==> config.mk <==
export PLATFORM = ihp-sg13g2
export DESIGN_NAME = gate_tester
export DESIGN_NICKNAME = d
export VERILOG_FILES = /design/src/rtl/gate_tester.sv
export SDC_FILE = /design/constraint.sdc
export NUM_CORES = 1
export LEC_CHECK = 0
export CAP_MARGIN = 20
export CELL_PAD_IN_SITES_DETAIL_PLACEMENT = 1
export CELL_PAD_IN_SITES_GLOBAL_PLACEMENT = 1
export CORE_UTILIZATION = 50
export CTS_BUF_LIST = sg13g2_buf_8
export DETAILED_ROUTE_END_ITERATION = 8
export DONT_BUFFER_PORTS = 1
export HOLD_SLACK_MARGIN = 0.02
export PLACE_DENSITY = 0.91
export SYNTH_ARGS = -nofsm -noshare
export SYNTH_HDL_FRONTEND = slang
export SYNTH_SLANG_ARGS = --single-unit
==> constraint.sdc <==
create_clock -name clk -period 1.3 [get_ports clk]
set_input_delay 0.065 -clock clk [delete_from_list [all_inputs] [get_ports clk]]
set_output_delay 0.065 -clock clk [all_outputs]
set_load 0.1 [all_outputs]
==> src/rtl/gate_tester.sv <==
// gate_tester: drives the AND/OR/NOT gate unit through all four {a,b} vectors and checks y on chip.
// Optional feature macro: GATE_TESTER_STOP_ON_FAIL_EN (end the run at the first mismatching vector).
module gate_tester #(
  parameter int HOLD_CYCLES = 50
) (
  input  logic       clk,
  input  logic       rst,
  input  logic       start,
  input  logic [2:0] y,
  output logic       a,
  output logic       b,
  output logic       busy,
  output logic       done,
  output logic       pass,
  output logic [2:0] err_count,
  output logic [3:0] fail_vec
);

`ifdef GATE_TESTER_STOP_ON_FAIL_EN
  localparam bit STOP_ON_FAIL = 1'b1;
`else
  localparam bit STOP_ON_FAIL = 1'b0;
`endif

  localparam logic [7:0] HOLD_LAST = 8'(HOLD_CYCLES - 1);

  typedef enum logic [1:0] {
    IDLE,
    DRIVE,
    DONE
  } state_t;

  state_t     state;
  logic [1:0] vec;
  logic [7:0] hold;
  logic [2:0] expected;
  logic       mismatch;
  logic       sample;
  logic [2:0] err_next;
  logic [3:0] fail_next;

  // vec is reset to 0 and frozen in DONE, so a/b follow it in every state
  assign a = vec[1];
  assign b = vec[0];

  always_comb begin
    expected  = {vec[1] & vec[0], vec[1] | vec[0], ~vec[1]};
    mismatch  = (y != expected);
    sample    = (state == DRIVE) && (hold == HOLD_LAST);
    err_next  = err_count;
    fail_next = fail_vec;
    if (sample && mismatch) begin
      if (err_count != 3'd4) begin
        err_next = err_count + 3'd1;
      end
      fail_next[vec] = 1'b1;
    end
  end

  always_ff @(posedge clk) begin
    if (rst) begin
      state     <= IDLE;
      vec       <= 2'd0;
      hold      <= 8'd0;
      busy      <= 1'b0;
      done      <= 1'b0;
      pass      <= 1'b0;
      err_count <= 3'd0;
      fail_vec  <= 4'd0;
    end else begin
      case (state)
        IDLE, DONE: begin
          if (start) begin
            state     <= DRIVE;
            vec       <= 2'd0;
            hold      <= 8'd0;
            busy      <= 1'b1;
            done      <= 1'b0;
            pass      <= 1'b0;
            err_count <= 3'd0;
            fail_vec  <= 4'd0;
          end
        end
        DRIVE: begin
          err_count <= err_next;
          fail_vec  <= fail_next;
          if (sample) begin
            // pass uses the post-compare count so it is valid the cycle done rises
            if (vec == 2'd3 || (STOP_ON_FAIL && mismatch)) begin
              state <= DONE;
              busy  <= 1'b0;
              done  <= 1'b1;
              pass  <= (err_next == 3'd0);
            end else begin
              vec  <= vec + 2'd1;
              hold <= 8'd0;
            end
          end else begin
            hold <= hold + 8'd1;
          end
        end
        default: state <= IDLE;
      endcase
    end
  end

endmodule
==> flow_metrics.tcl, run 1 <==
set metrics [dict create \
    status "finished clean" \
    cpPeakStageDelay_ns 0.23 \
    antennaDiodeCount 0 \
    grt_pass1_wl_um 7567 \
    final.min_clock_period_ns 1.201 \
    grt_max_degree 9 \
    slew_headroom_pct 82.75 \
    ioPinCount 18 \
    whs_ns 0.08547 \
    dp_cells 180 \
    drcViolationCount 0 \
    grt_overflow_total 0 \
    core-area_um2 4226 \
    drt_wl_total_um 4569 \
    syn_inst 140 \
    synth-seq-cells 22 \
    stdcell_count 190 \
    worstSetupPathType "flop to flop" \
    required_ns 1.32 \
    first_global_vias 1129 \
    yosysSeqAreaShare_pct 49.34 \
    peakVddDrop_mv 2.777 \
    gp_congestion 0.4601 \
    vias_per_cell 5.989 \
    area_growth_pct 21.26 \
    max_freq_ghz 0.8328 \
    dominantRegCellSynth "dfrbpq_1" \
    drt.antenna.violating_nets 0 \
    cts_htree_levels 2 \
    dieArea_um2 10220 \
    power.total_mw 1.473 \
    clk_pin_slew_ns 0.03 \
    endpoint_kind "flop" \
    die_w_um 101.1 \
    postLayoutCoreUtil_pct 62.69 \
    initial_core_util_pct 51.70 \
    cts_tree "built" \
    place.port_buffers 0 \
    die_h_um 101.1 \
    cts_made_buffers 5 \
    final.period_utilization_pct 92.37 \
    power_density_nw_per_um2 555.9 \
    yosysWarnings 1 \
    crit_path_top_delay_cell "nor4_2" \
    pre_cts_ws_ns 0.08392 \
    finalMaxSlewViolations 0 \
    clock_sinks 22 \
    vias 1138 \
    setup_ws_ns 0.09925 \
    hold_viol 0 \
    clkLatencyLatePin_ns 0.14 \
    first_iter_violations 85 \
    wl_per_cell_um 24.05 \
    p_leak_nw 88.25 \
    dp_hpwl_um 3376 \
    nWellTaps 0 \
    drv_fanout 0 \
    worst_clock_skew_ns 0.001718 \
    cp_max_fo 6 \
    num_rows 17 \
    drive_above_1_share_pct 7.895 \
    path_cells "nand2_1 -> nor4_2 -> buf_2 -> a21oi_1 -> o21ai_1 -> nor2_1" \
    crit_family "simple AND/OR/NAND/NOR gates" \
    dr.pass1.iters 4 \
    track_usage_pct 6.820 \
    nNetsFinal 195 \
    arrival_ns 1.22 \
    antenna_found_initial 0 \
    cts.path.max_buffers 2 \
    finalSetupViolations 0 \
    root_buffer "buf_8" \
    path_buf_inv 1 \
    synth.distinct_cells 28 \
    synth_area_um2 2185 \
    min_path_type "input pin to flop" \
    cap_violations 0 \
    cp-start-kind "flop" \
    synth.avg_cell_area_um2 15.60 \
    worstMarginPinSlew_ns 0.4325 \
]
[path summary, 6_finish.rpt]
path,startpoint,to,slack [ns],cells after the start
worst min register to register,fail_vec[3],fail_vec[3],0.30,2
worst max register to register,hold[4],hold[4],0.1,6
worst max-delay path,hold[4],hold[4],0.1,6
worst min-delay path,start,state[1],0.09,3
[registers in the layout (all words and copies together) (netlist names)]
signal / count
vec: 2
busy: 1
fail_vec: 4
pass: 1
done: 1
err_count: 3
hold: 8
state: 2
[cells in the mapped netlist, drive strengths merged (3+ instances only)]
library cell,number,area (um2)
a21oi,9,87.09
and2,3,29.03
dfrbpq,22,1078
inv,9,48.99
mux2,3,56.25
nand2,20,145.2
nand2b,6,59.88
nand3,6,54.43
nand4,7,76.20
nor2,12,87.09
nor2b,6,54.43
nor3,8,72.58
nor4,4,54.43
o21ai,8,72.58
xnor2,4,58.06
[placed cells by master, fill, tap and decap left out]
cell type | netlist | routed
tiehi | 1 | 22
a21o_1 | 2 | 2
mux2_1 | 2 | 2
buf_1 | 2 | 21
xor2_1 | 1 | 1
dlygate4sd3_1 | 0 | 1
dfrbpq_1 | 22 | 20
nand2_2 | 0 | 1
a21oi_1 | 8 | 8
and2_2 | 1 | 1
nand3_1 | 6 | 6
nand2_1 | 20 | 19
nor2b_1 | 6 | 6
a21oi_2 | 1 | 1
nand2b_1 | 5 | 5
mux2_2 | 1 | 1
xnor2_1 | 4 | 4
buf_8 | 0 | 5
and3_1 | 1 | 1
buf_2 | 0 | 1
nand2b_2 | 1 | 1
a22oi_1 | 2 | 2
nor2_1 | 12 | 12
nor4_1 | 3 | 3
dfrbpq_2 | 0 | 2
nor3_1 | 8 | 7
nor4_2 | 1 | 1
nand4_1 | 7 | 7
inv_1 | 9 | 12
and2_1 | 2 | 2
nor3_2 | 0 | 1
o21ai_1 | 8 | 8
nand3b_1 | 2 | 2
and4_1 | 2 | 2
[layer usage]
layer	wire, um	global-route usage, %
Metal2	2698	20.94
Metal5	0	0
Metal4	196	0
Metal3	1673	8.192
[layout make-up]
cell class,count,area (um2)
Timing Repair Buffer,23,177.8
Clock buffer,5,117.9
Sequential cell,22,1081
Fill cell,287,1577
Inverter,9,48.99
Tie cell,22,159.7
Multi-Input combinational cell,106,1047
Clock inverter,3,16.33
[power by group]
| part | internal [mW] | total [mW] | switching, mW |
|---|---|---|---|
| combinational | 0.0241 | 0.0790 | 0.0549 |
| clock | 0.290 | 0.459 | 0.169 |
| sequential | 0.928 | 0.934 | 0.00629 |
[worst reg2reg max path, stage by stage (launching register included)]
cell	delay, ns
dfrbpq_1	0.21
nand2_1	0.12
nor4_2	0.23
buf_2	0.17
a21oi_1	0.08
o21ai_1	0.18
nor2_1	0.09
[timing repair]
item / 4_1_cts / 5_1_grt
hold buffers: 1 / 0
setup buffers: 0 / 1
setup endpoints to repair: 0 / 8
endpoints found under the hold margin: 4 / 0
gates resized for setup: 0 / 3
[logic make-up after synthesis]
family                 count (synthesis)  share of synthesized area (%)
XOR/XNOR                               5                          3.322
buffers and inverters                 11                          2.907
other                                  1                         0.3322
AND/OR/NAND/NOR                       77                          32.06
multiplexers                           3                          2.575
AO/OA/AOI/OAI                         21                          9.465
flip-flops                            22                          49.34
[per-stage QoR]
| step | setup TNS, ns | instance area [um2] |
|---|---|---|
| 3_5_place_dp | 0 | 2478 |
| 5_1_grt | -0.01860 | 2649 |
| 3_3_place_gp | 0 | 2478 |
| 4_1_cts | 0 | 2629 |
| 2_1_floorplan | 0 | 2341 |
| 6_report | 0 | 2649 |
No activity file was read; power rests on OpenSTA's default activity.
==> run 2, diff against run 1 <==
--- a/config.mk
+++ b/config.mk
@@ -10,2 +10,3 @@
 export CELL_PAD_IN_SITES_GLOBAL_PLACEMENT = 1
+export CORE_MARGIN = 18
 export CORE_UTILIZATION = 50
==> constraint.sdc (replaced) <==
create_clock -name clk -period 1.3 [get_ports clk]
set_input_delay 0 -clock clk [delete_from_list [all_inputs] [get_ports clk]]
set_output_delay 0 -clock clk [all_outputs]
set_load 0.1 [all_outputs]
==> run 2 against run 1 <==
Against the previous run:
- via count up 0.62%
- non-clock buffer count up 3
- utilization up 0.82 points
- highest routed layer unchanged
- fmax down 1.1%
- critical path type unchanged
- largest power group unchanged
- sequential share of layout area down 0.52 points
- global-route usage down 0.22 points
==> flow_metrics.tcl, run 2 (synthesis gave the netlist of run 1 again) <==
set metrics [dict create \
    vias_per_cell 5.964 \
    cp_max_fo 5 \
    die_w_um 102.1 \
    cts.path.max_buffers 2 \
    crit_family "simple AND/OR/NAND/NOR gates" \
    first_iter_violations 108 \
    drive_above_1_share_pct 8.333 \
    hold_viol 0 \
    seq_area_um2 1081 \
    drt.antenna.violating_nets 0 \
    clk_pin_slew_ns 0.03 \
    drt_wl_total_um 4664 \
    place.port_buffers 0 \
    setup_ws_ns 0.08648 \
    min_path_type "input pin to flop" \
    track_usage_pct 6.601 \
    slew_headroom_pct 82.34 \
    first_global_vias 1157 \
    fin_setup_tns_ns 0 \
    clock_sinks 22 \
    grt_pass1_wl_um 7567 \
    max_freq_ghz 0.8241 \
    cts_made_buffers 5 \
    drv_fanout 0 \
    cap_violations 0 \
    path_buf_inv 0 \
    gp_congestion 0.4536 \
    peakVddDrop_mv 3.729 \
    nFillCells 292 \
    ioPinCount 18 \
    status "finished clean" \
    worstMarginPinSlew_ns 0.4428 \
    worstSetupPathType "flop to flop" \
    final.period_utilization_pct 93.35 \
    nNetsFinal 198 \
    grt_max_degree 9 \
    largest_reg_flops 8 \
    area_growth_pct 22.84 \
    initial_core_util_pct 51.70 \
    root_buffer "buf_8" \
    cp-start-kind "flop" \
    top_register "hold" \
    clkLatencyLatePin_ns 0.14 \
    postLayoutCoreUtil_pct 63.50 \
    finalMaxSlewViolations 0 \
    vias 1145 \
    whs_ns 0.02628 \
    dr.pass1.iters 4 \
    dp_hpwl_um 3519 \
    core-area_um2 4226 \
    die_h_um 102.1 \
    wl_metal4_um 136 \
    pre_cts_ws_ns 0.06741 \
    endpoint_kind "flop" \
    metal2Wirelength_um 2802 \
    top_regs "hold x8, fail_vec x4, err_count x3" \
    power_density_nw_per_um2 549.7 \
    finalSetupViolations 0 \
    worst_clock_skew_ns 0.002007 \
    drcViolationCount 0 \
    num_rows 17 \
    cts_htree_levels 2 \
    arrival_ns 1.21 \
    final.min_clock_period_ns 1.214 \
    layout_common_cells "tiehi (22), buf_1 (22), nand2_1 (20), dfrbpq_1 (20), nor2_1 (12)" \
    wl_per_cell_um 24.29 \
    dr_wl_metal3_um 1725 \
    path_cells "nand2_1 -> nor4_2 -> and2_2 -> nand2_1 -> o21ai_1" \
    crit_path_top_delay_cell "nor4_2" \
    nWellTaps 0 \
    dieArea_um2 10420 \
    cpPeakStageDelay_ns 0.24 \
    multi_input_area_um2 1054 \
    antennaDiodeCount 0 \
    grt_overflow_total 0 \
    required_ns 1.30 \
    antenna_found_initial 0 \
    cts_tree "built" \
    power.total_mw 1.475 \
    crit_top_cell "nand2_1" \
    p_leak_nw 85.79 \
]
run 2: final cells by class:
class / instances / share of cell area [%]
sequential: 22 / 40.30
clock inverter: 2 / 0.4057
inverter: 9 / 1.826
tie: 22 / 5.950
multi-input combinational: 106 / 39.28
timing repair buffer: 26 / 7.843
clock buffer: 5 / 4.395
run 2: worst reg2reg max path, stage delays in order, from the launching register on:
cell and delay, ns:
dfrbpq_1 0.20, nand2_1 0.12, nor4_2 0.24, and2_2 0.20
nand2_1 0.15, o21ai_1 0.16
run 2: layer usage:
| layer | GRT usage, % | part of all wire (%) |
|---|---|---|
| Metal5 | 0 | 0 |
| Metal4 | 0.09337 | 2.9 |
| Metal3 | 8.633 | 37 |
| Metal2 | 19.19 | 60 |
run 2: power breakdown:
part           internal [mW]  switching (mW)
Combinational         0.0258          0.0562
Clock                  0.288           0.172
Sequential             0.928         0.00521
run 2: what timing repair did:
item,4_1_cts,5_1_grt
setup endpoints to repair,0,17
setup buffers,0,3
hold endpoints to repair,4,1
hold buffers,1,1
resized for setup,0,4
run 2: path summary, 6_finish.rpt:
| check | from | endpoint | slack, ns | depth (start not counted) |
|---|---|---|---|---|
| setup / recovery | hold[4] | fail_vec[2] | 0.09 | 5 |
| setup reg to reg | hold[4] | fail_vec[2] | 0.09 | 5 |
| hold reg to reg | fail_vec[0] | fail_vec[0] | 0.28 | 2 |
| hold / removal | rst | err_count[1] | 0.03 | 2 |
run 2: through the flow:
step / cells / cell area [um2]
2_1_floorplan: 161 / 2341
3_3_place_gp: 180 / 2478
3_5_place_dp: 180 / 2478
4_1_cts: 188 / 2624
5_1_grt: 192 / 2684
6_report: 192 / 2684
==> run 3, diff against run 2 <==
- ABC_AREA: default -> 1
- CORE_UTILIZATION: 50 -> 49
- PLACE_DENSITY: 0.91 -> 0.92
==> run 3 against run 2 <==
Against the previous run:
- non-clock buffer count down 1
- synthesized cell count up 11%
- utilization up 0.13 points
- first-iteration DRC count down 63%
- critical path depth up 5
- combinational power up 44%
- critical endpoint is now hold[7]
==> flow_metrics.tcl, run 3 <==
set metrics [dict create \
    worstSetupPathType "flop to flop" \
    drcViolationCount 0 \
    final.min_clock_period_ns 1.217 \
    cp_max_fo 6 \
    core-area_um2 4226 \
    wl_per_cell_um 21.88 \
    largest_reg_flops 8 \
    cts_made_buffers 5 \
    synth_area_um2 2165 \
    postLayoutCoreUtil_pct 63.63 \
    top_register "hold" \
    synth_largest_area_cell "dfrbpq_1" \
    endpoint_kind "flop" \
    synth-seq-cells 22 \
    dr.pass1.iters 4 \
    min_path_type "input pin to flop" \
    worst_clock_skew_ns 0.002353 \
    status "finished clean" \
    slew_headroom_pct 81.14 \
    root_buffer "buf_8" \
    cts_tree "built" \
    final.period_utilization_pct 93.64 \
    synthMostInstantiatedCell "nand2_1" \
    dieArea_um2 10500 \
    cts.path.max_buffers 2 \
    antennaDiodeCount 0 \
    grt_setup_unrepaired "true" \
    area_growth_pct 24.22 \
    yosysSeqAreaShare_pct 49.79 \
    die_w_um 102.5 \
    synth.avg_cell_area_um2 13.88 \
    required_ns 1.32 \
    top_regs "hold x8, fail_vec x4, err_count x3" \
    yosysWarnings 1 \
    nNetsFinal 214 \
    synth_top_area_share_pct 49.79 \
    max_freq_ghz 0.8215 \
    dp_hpwl_um 3323 \
    place.port_buffers 0 \
    dominantRegCellSynth "dfrbpq_1" \
    worstMarginPinSlew_ns 0.4729 \
    finalMaxSlewViolations 0 \
    num_rows 17 \
    synth_area_leaders "dfrbpq_1 (50%), nand2_1 (8.7%), nor2_1 (8.0%)" \
    first_iter_violations 40 \
    vias 1127 \
    first_global_vias 1151 \
    vias_per_cell 5.418 \
    finalSetupViolations 0 \
    p_leak_nw 81.27 \
    cap_violations 0 \
    power_density_nw_per_um2 565.8 \
    grt_pass1_wl_um 7063 \
    clk_pin_slew_ns 0.03 \
    peakVddDrop_mv 3.437 \
    initial_core_util_pct 51.22 \
    grt_max_degree 13 \
    layout_common_cells "nand2_1 (24), inv_1 (23), tiehi (22)" \
    gp_congestion 0.5244 \
    synth.distinct_cells 20 \
    antenna_found_initial 0 \
    nFillCells 305 \
    die_h_um 102.5 \
    clock_sinks 22 \
    path_cells "inv_4 -> nor2_2 -> nor2_2 -> nand2b_2 -> nor2b_2 -> nand2_2 -> nor2b_2 -> nand2_2 -> xnor2_1 -> nor2_1" \
    track_usage_pct 6.069 \
    hold_viol 0 \
    drt_wl_total_um 4552 \
    grt_overflow_total 0 \
    seq_area_um2 1083 \
    final_common_cell "nand2_1" \
    multi_input_area_um2 965.3 \
    arrival_ns 1.24 \
    yosys-top-cells-count "nand2_1 (26), nor2_1 (24), inv_1 (23)" \
    cp-start-kind "flop" \
    syn_inst 156 \
    drt.antenna.violating_nets 0 \
    drive_above_1_share_pct 15.87 \
    drv_fanout 0 \
    crit_path_top_delay_cell "dfrbpq_2" \
    cpPeakStageDelay_ns 0.20 \
    fin_setup_tns_ns 0 \
    clkLatencyLatePin_ns 0.14 \
    cts_htree_levels 2 \
    ioPinCount 18 \
    nWellTaps 0 \
]
[run 3: cell count changes after synthesis, sizes merged, moves of 3 or more]
cell   delta
nor2     +16
inv      +15
nand2     +9
a21oi     +6
nand3     +6
o21ai     -6
nand4     -4
nor4      -4
and2      -3
mux2      -3
xnor2     -3
[run 3: routing by layer]
layer	share of wire, %	vias up	wire length (um)	track usage [%]
Metal4	2.0	0	93	0
Metal3	35	21	1592	8.256
Metal2	63	509	2866	17.26
Metal1	-	597	-	-
Metal5	0	-	0	0
[run 3: cell families after synthesis]
group	after synthesis	synth area share [%]
simple gates	89	34.79
xor+xnor	2	1.341
compound gates	17	7.125
flops	22	49.79
buf+inv	25	6.622
other cells	1	0.3353
[run 3: what timing repair did]
action                                  CTS  global route
resized for setup                         0            12
endpoints found under the setup margin    0            12
setup buffers                             0             7
hold buffers                              2             0
endpoints found under the hold margin    12             0
[run 3: final timing paths]
path | startpoint | end | slack [ns] | cells after the start
min | start | state[1] | 0.05 | 3
max | state[0] | hold[7] | 0.08 | 10
max reg2reg | state[0] | hold[7] | 0.08 | 10
min reg2reg | fail_vec[0] | fail_vec[0] | 0.29 | 2
[run 3: critical path, delay by kind of cell (launching register included)]
kind,cells,cell delay [ns]
simple gates,8,0.75
buf+inv,1,0.03
xor+xnor,1,0.10
flops,1,0.20
[run 3: layout make-up]
class / instances / share of cell area, %
flip-flops and latches: 22 / 40.28
multi-input cells: 108 / 35.90
repair buffers: 25 / 7.895
tie cells: 22 / 5.938
inverters: 24 / 5.196
clock buffers: 5 / 4.386
clock inverters: 2 / 0.4049
[run 3: power by group]
part           internal, mW  switching [mW]  total [mW]
logic                0.0309          0.0871       0.118
registers             0.935         0.00687       0.942
clock network         0.288           0.173       0.461
[run 3: metrics by stage]
| step | setup WS [ns] | hold slack (ns) | cells | area, um2 | total power, mW |
|---|---|---|---|---|---|
| CTS | 0.01113 | 0.03913 | 199 | 2578 | 1.518 |
| global route | -0.007302 | 0.06174 | 208 | 2689 | 1.579 |
| detailed placement | 0.03456 | 0.06219 | 190 | 2417 | 1.048 |
| global placement | 0.1016 | 0.06226 | 190 | 2417 | 1.044 |
| floorplan | 0.1188 | 0.05872 | 177 | 2321 | 1.029 |
| finish | 0.08265 | 0.04781 | 208 | 2689 | 1.521 |
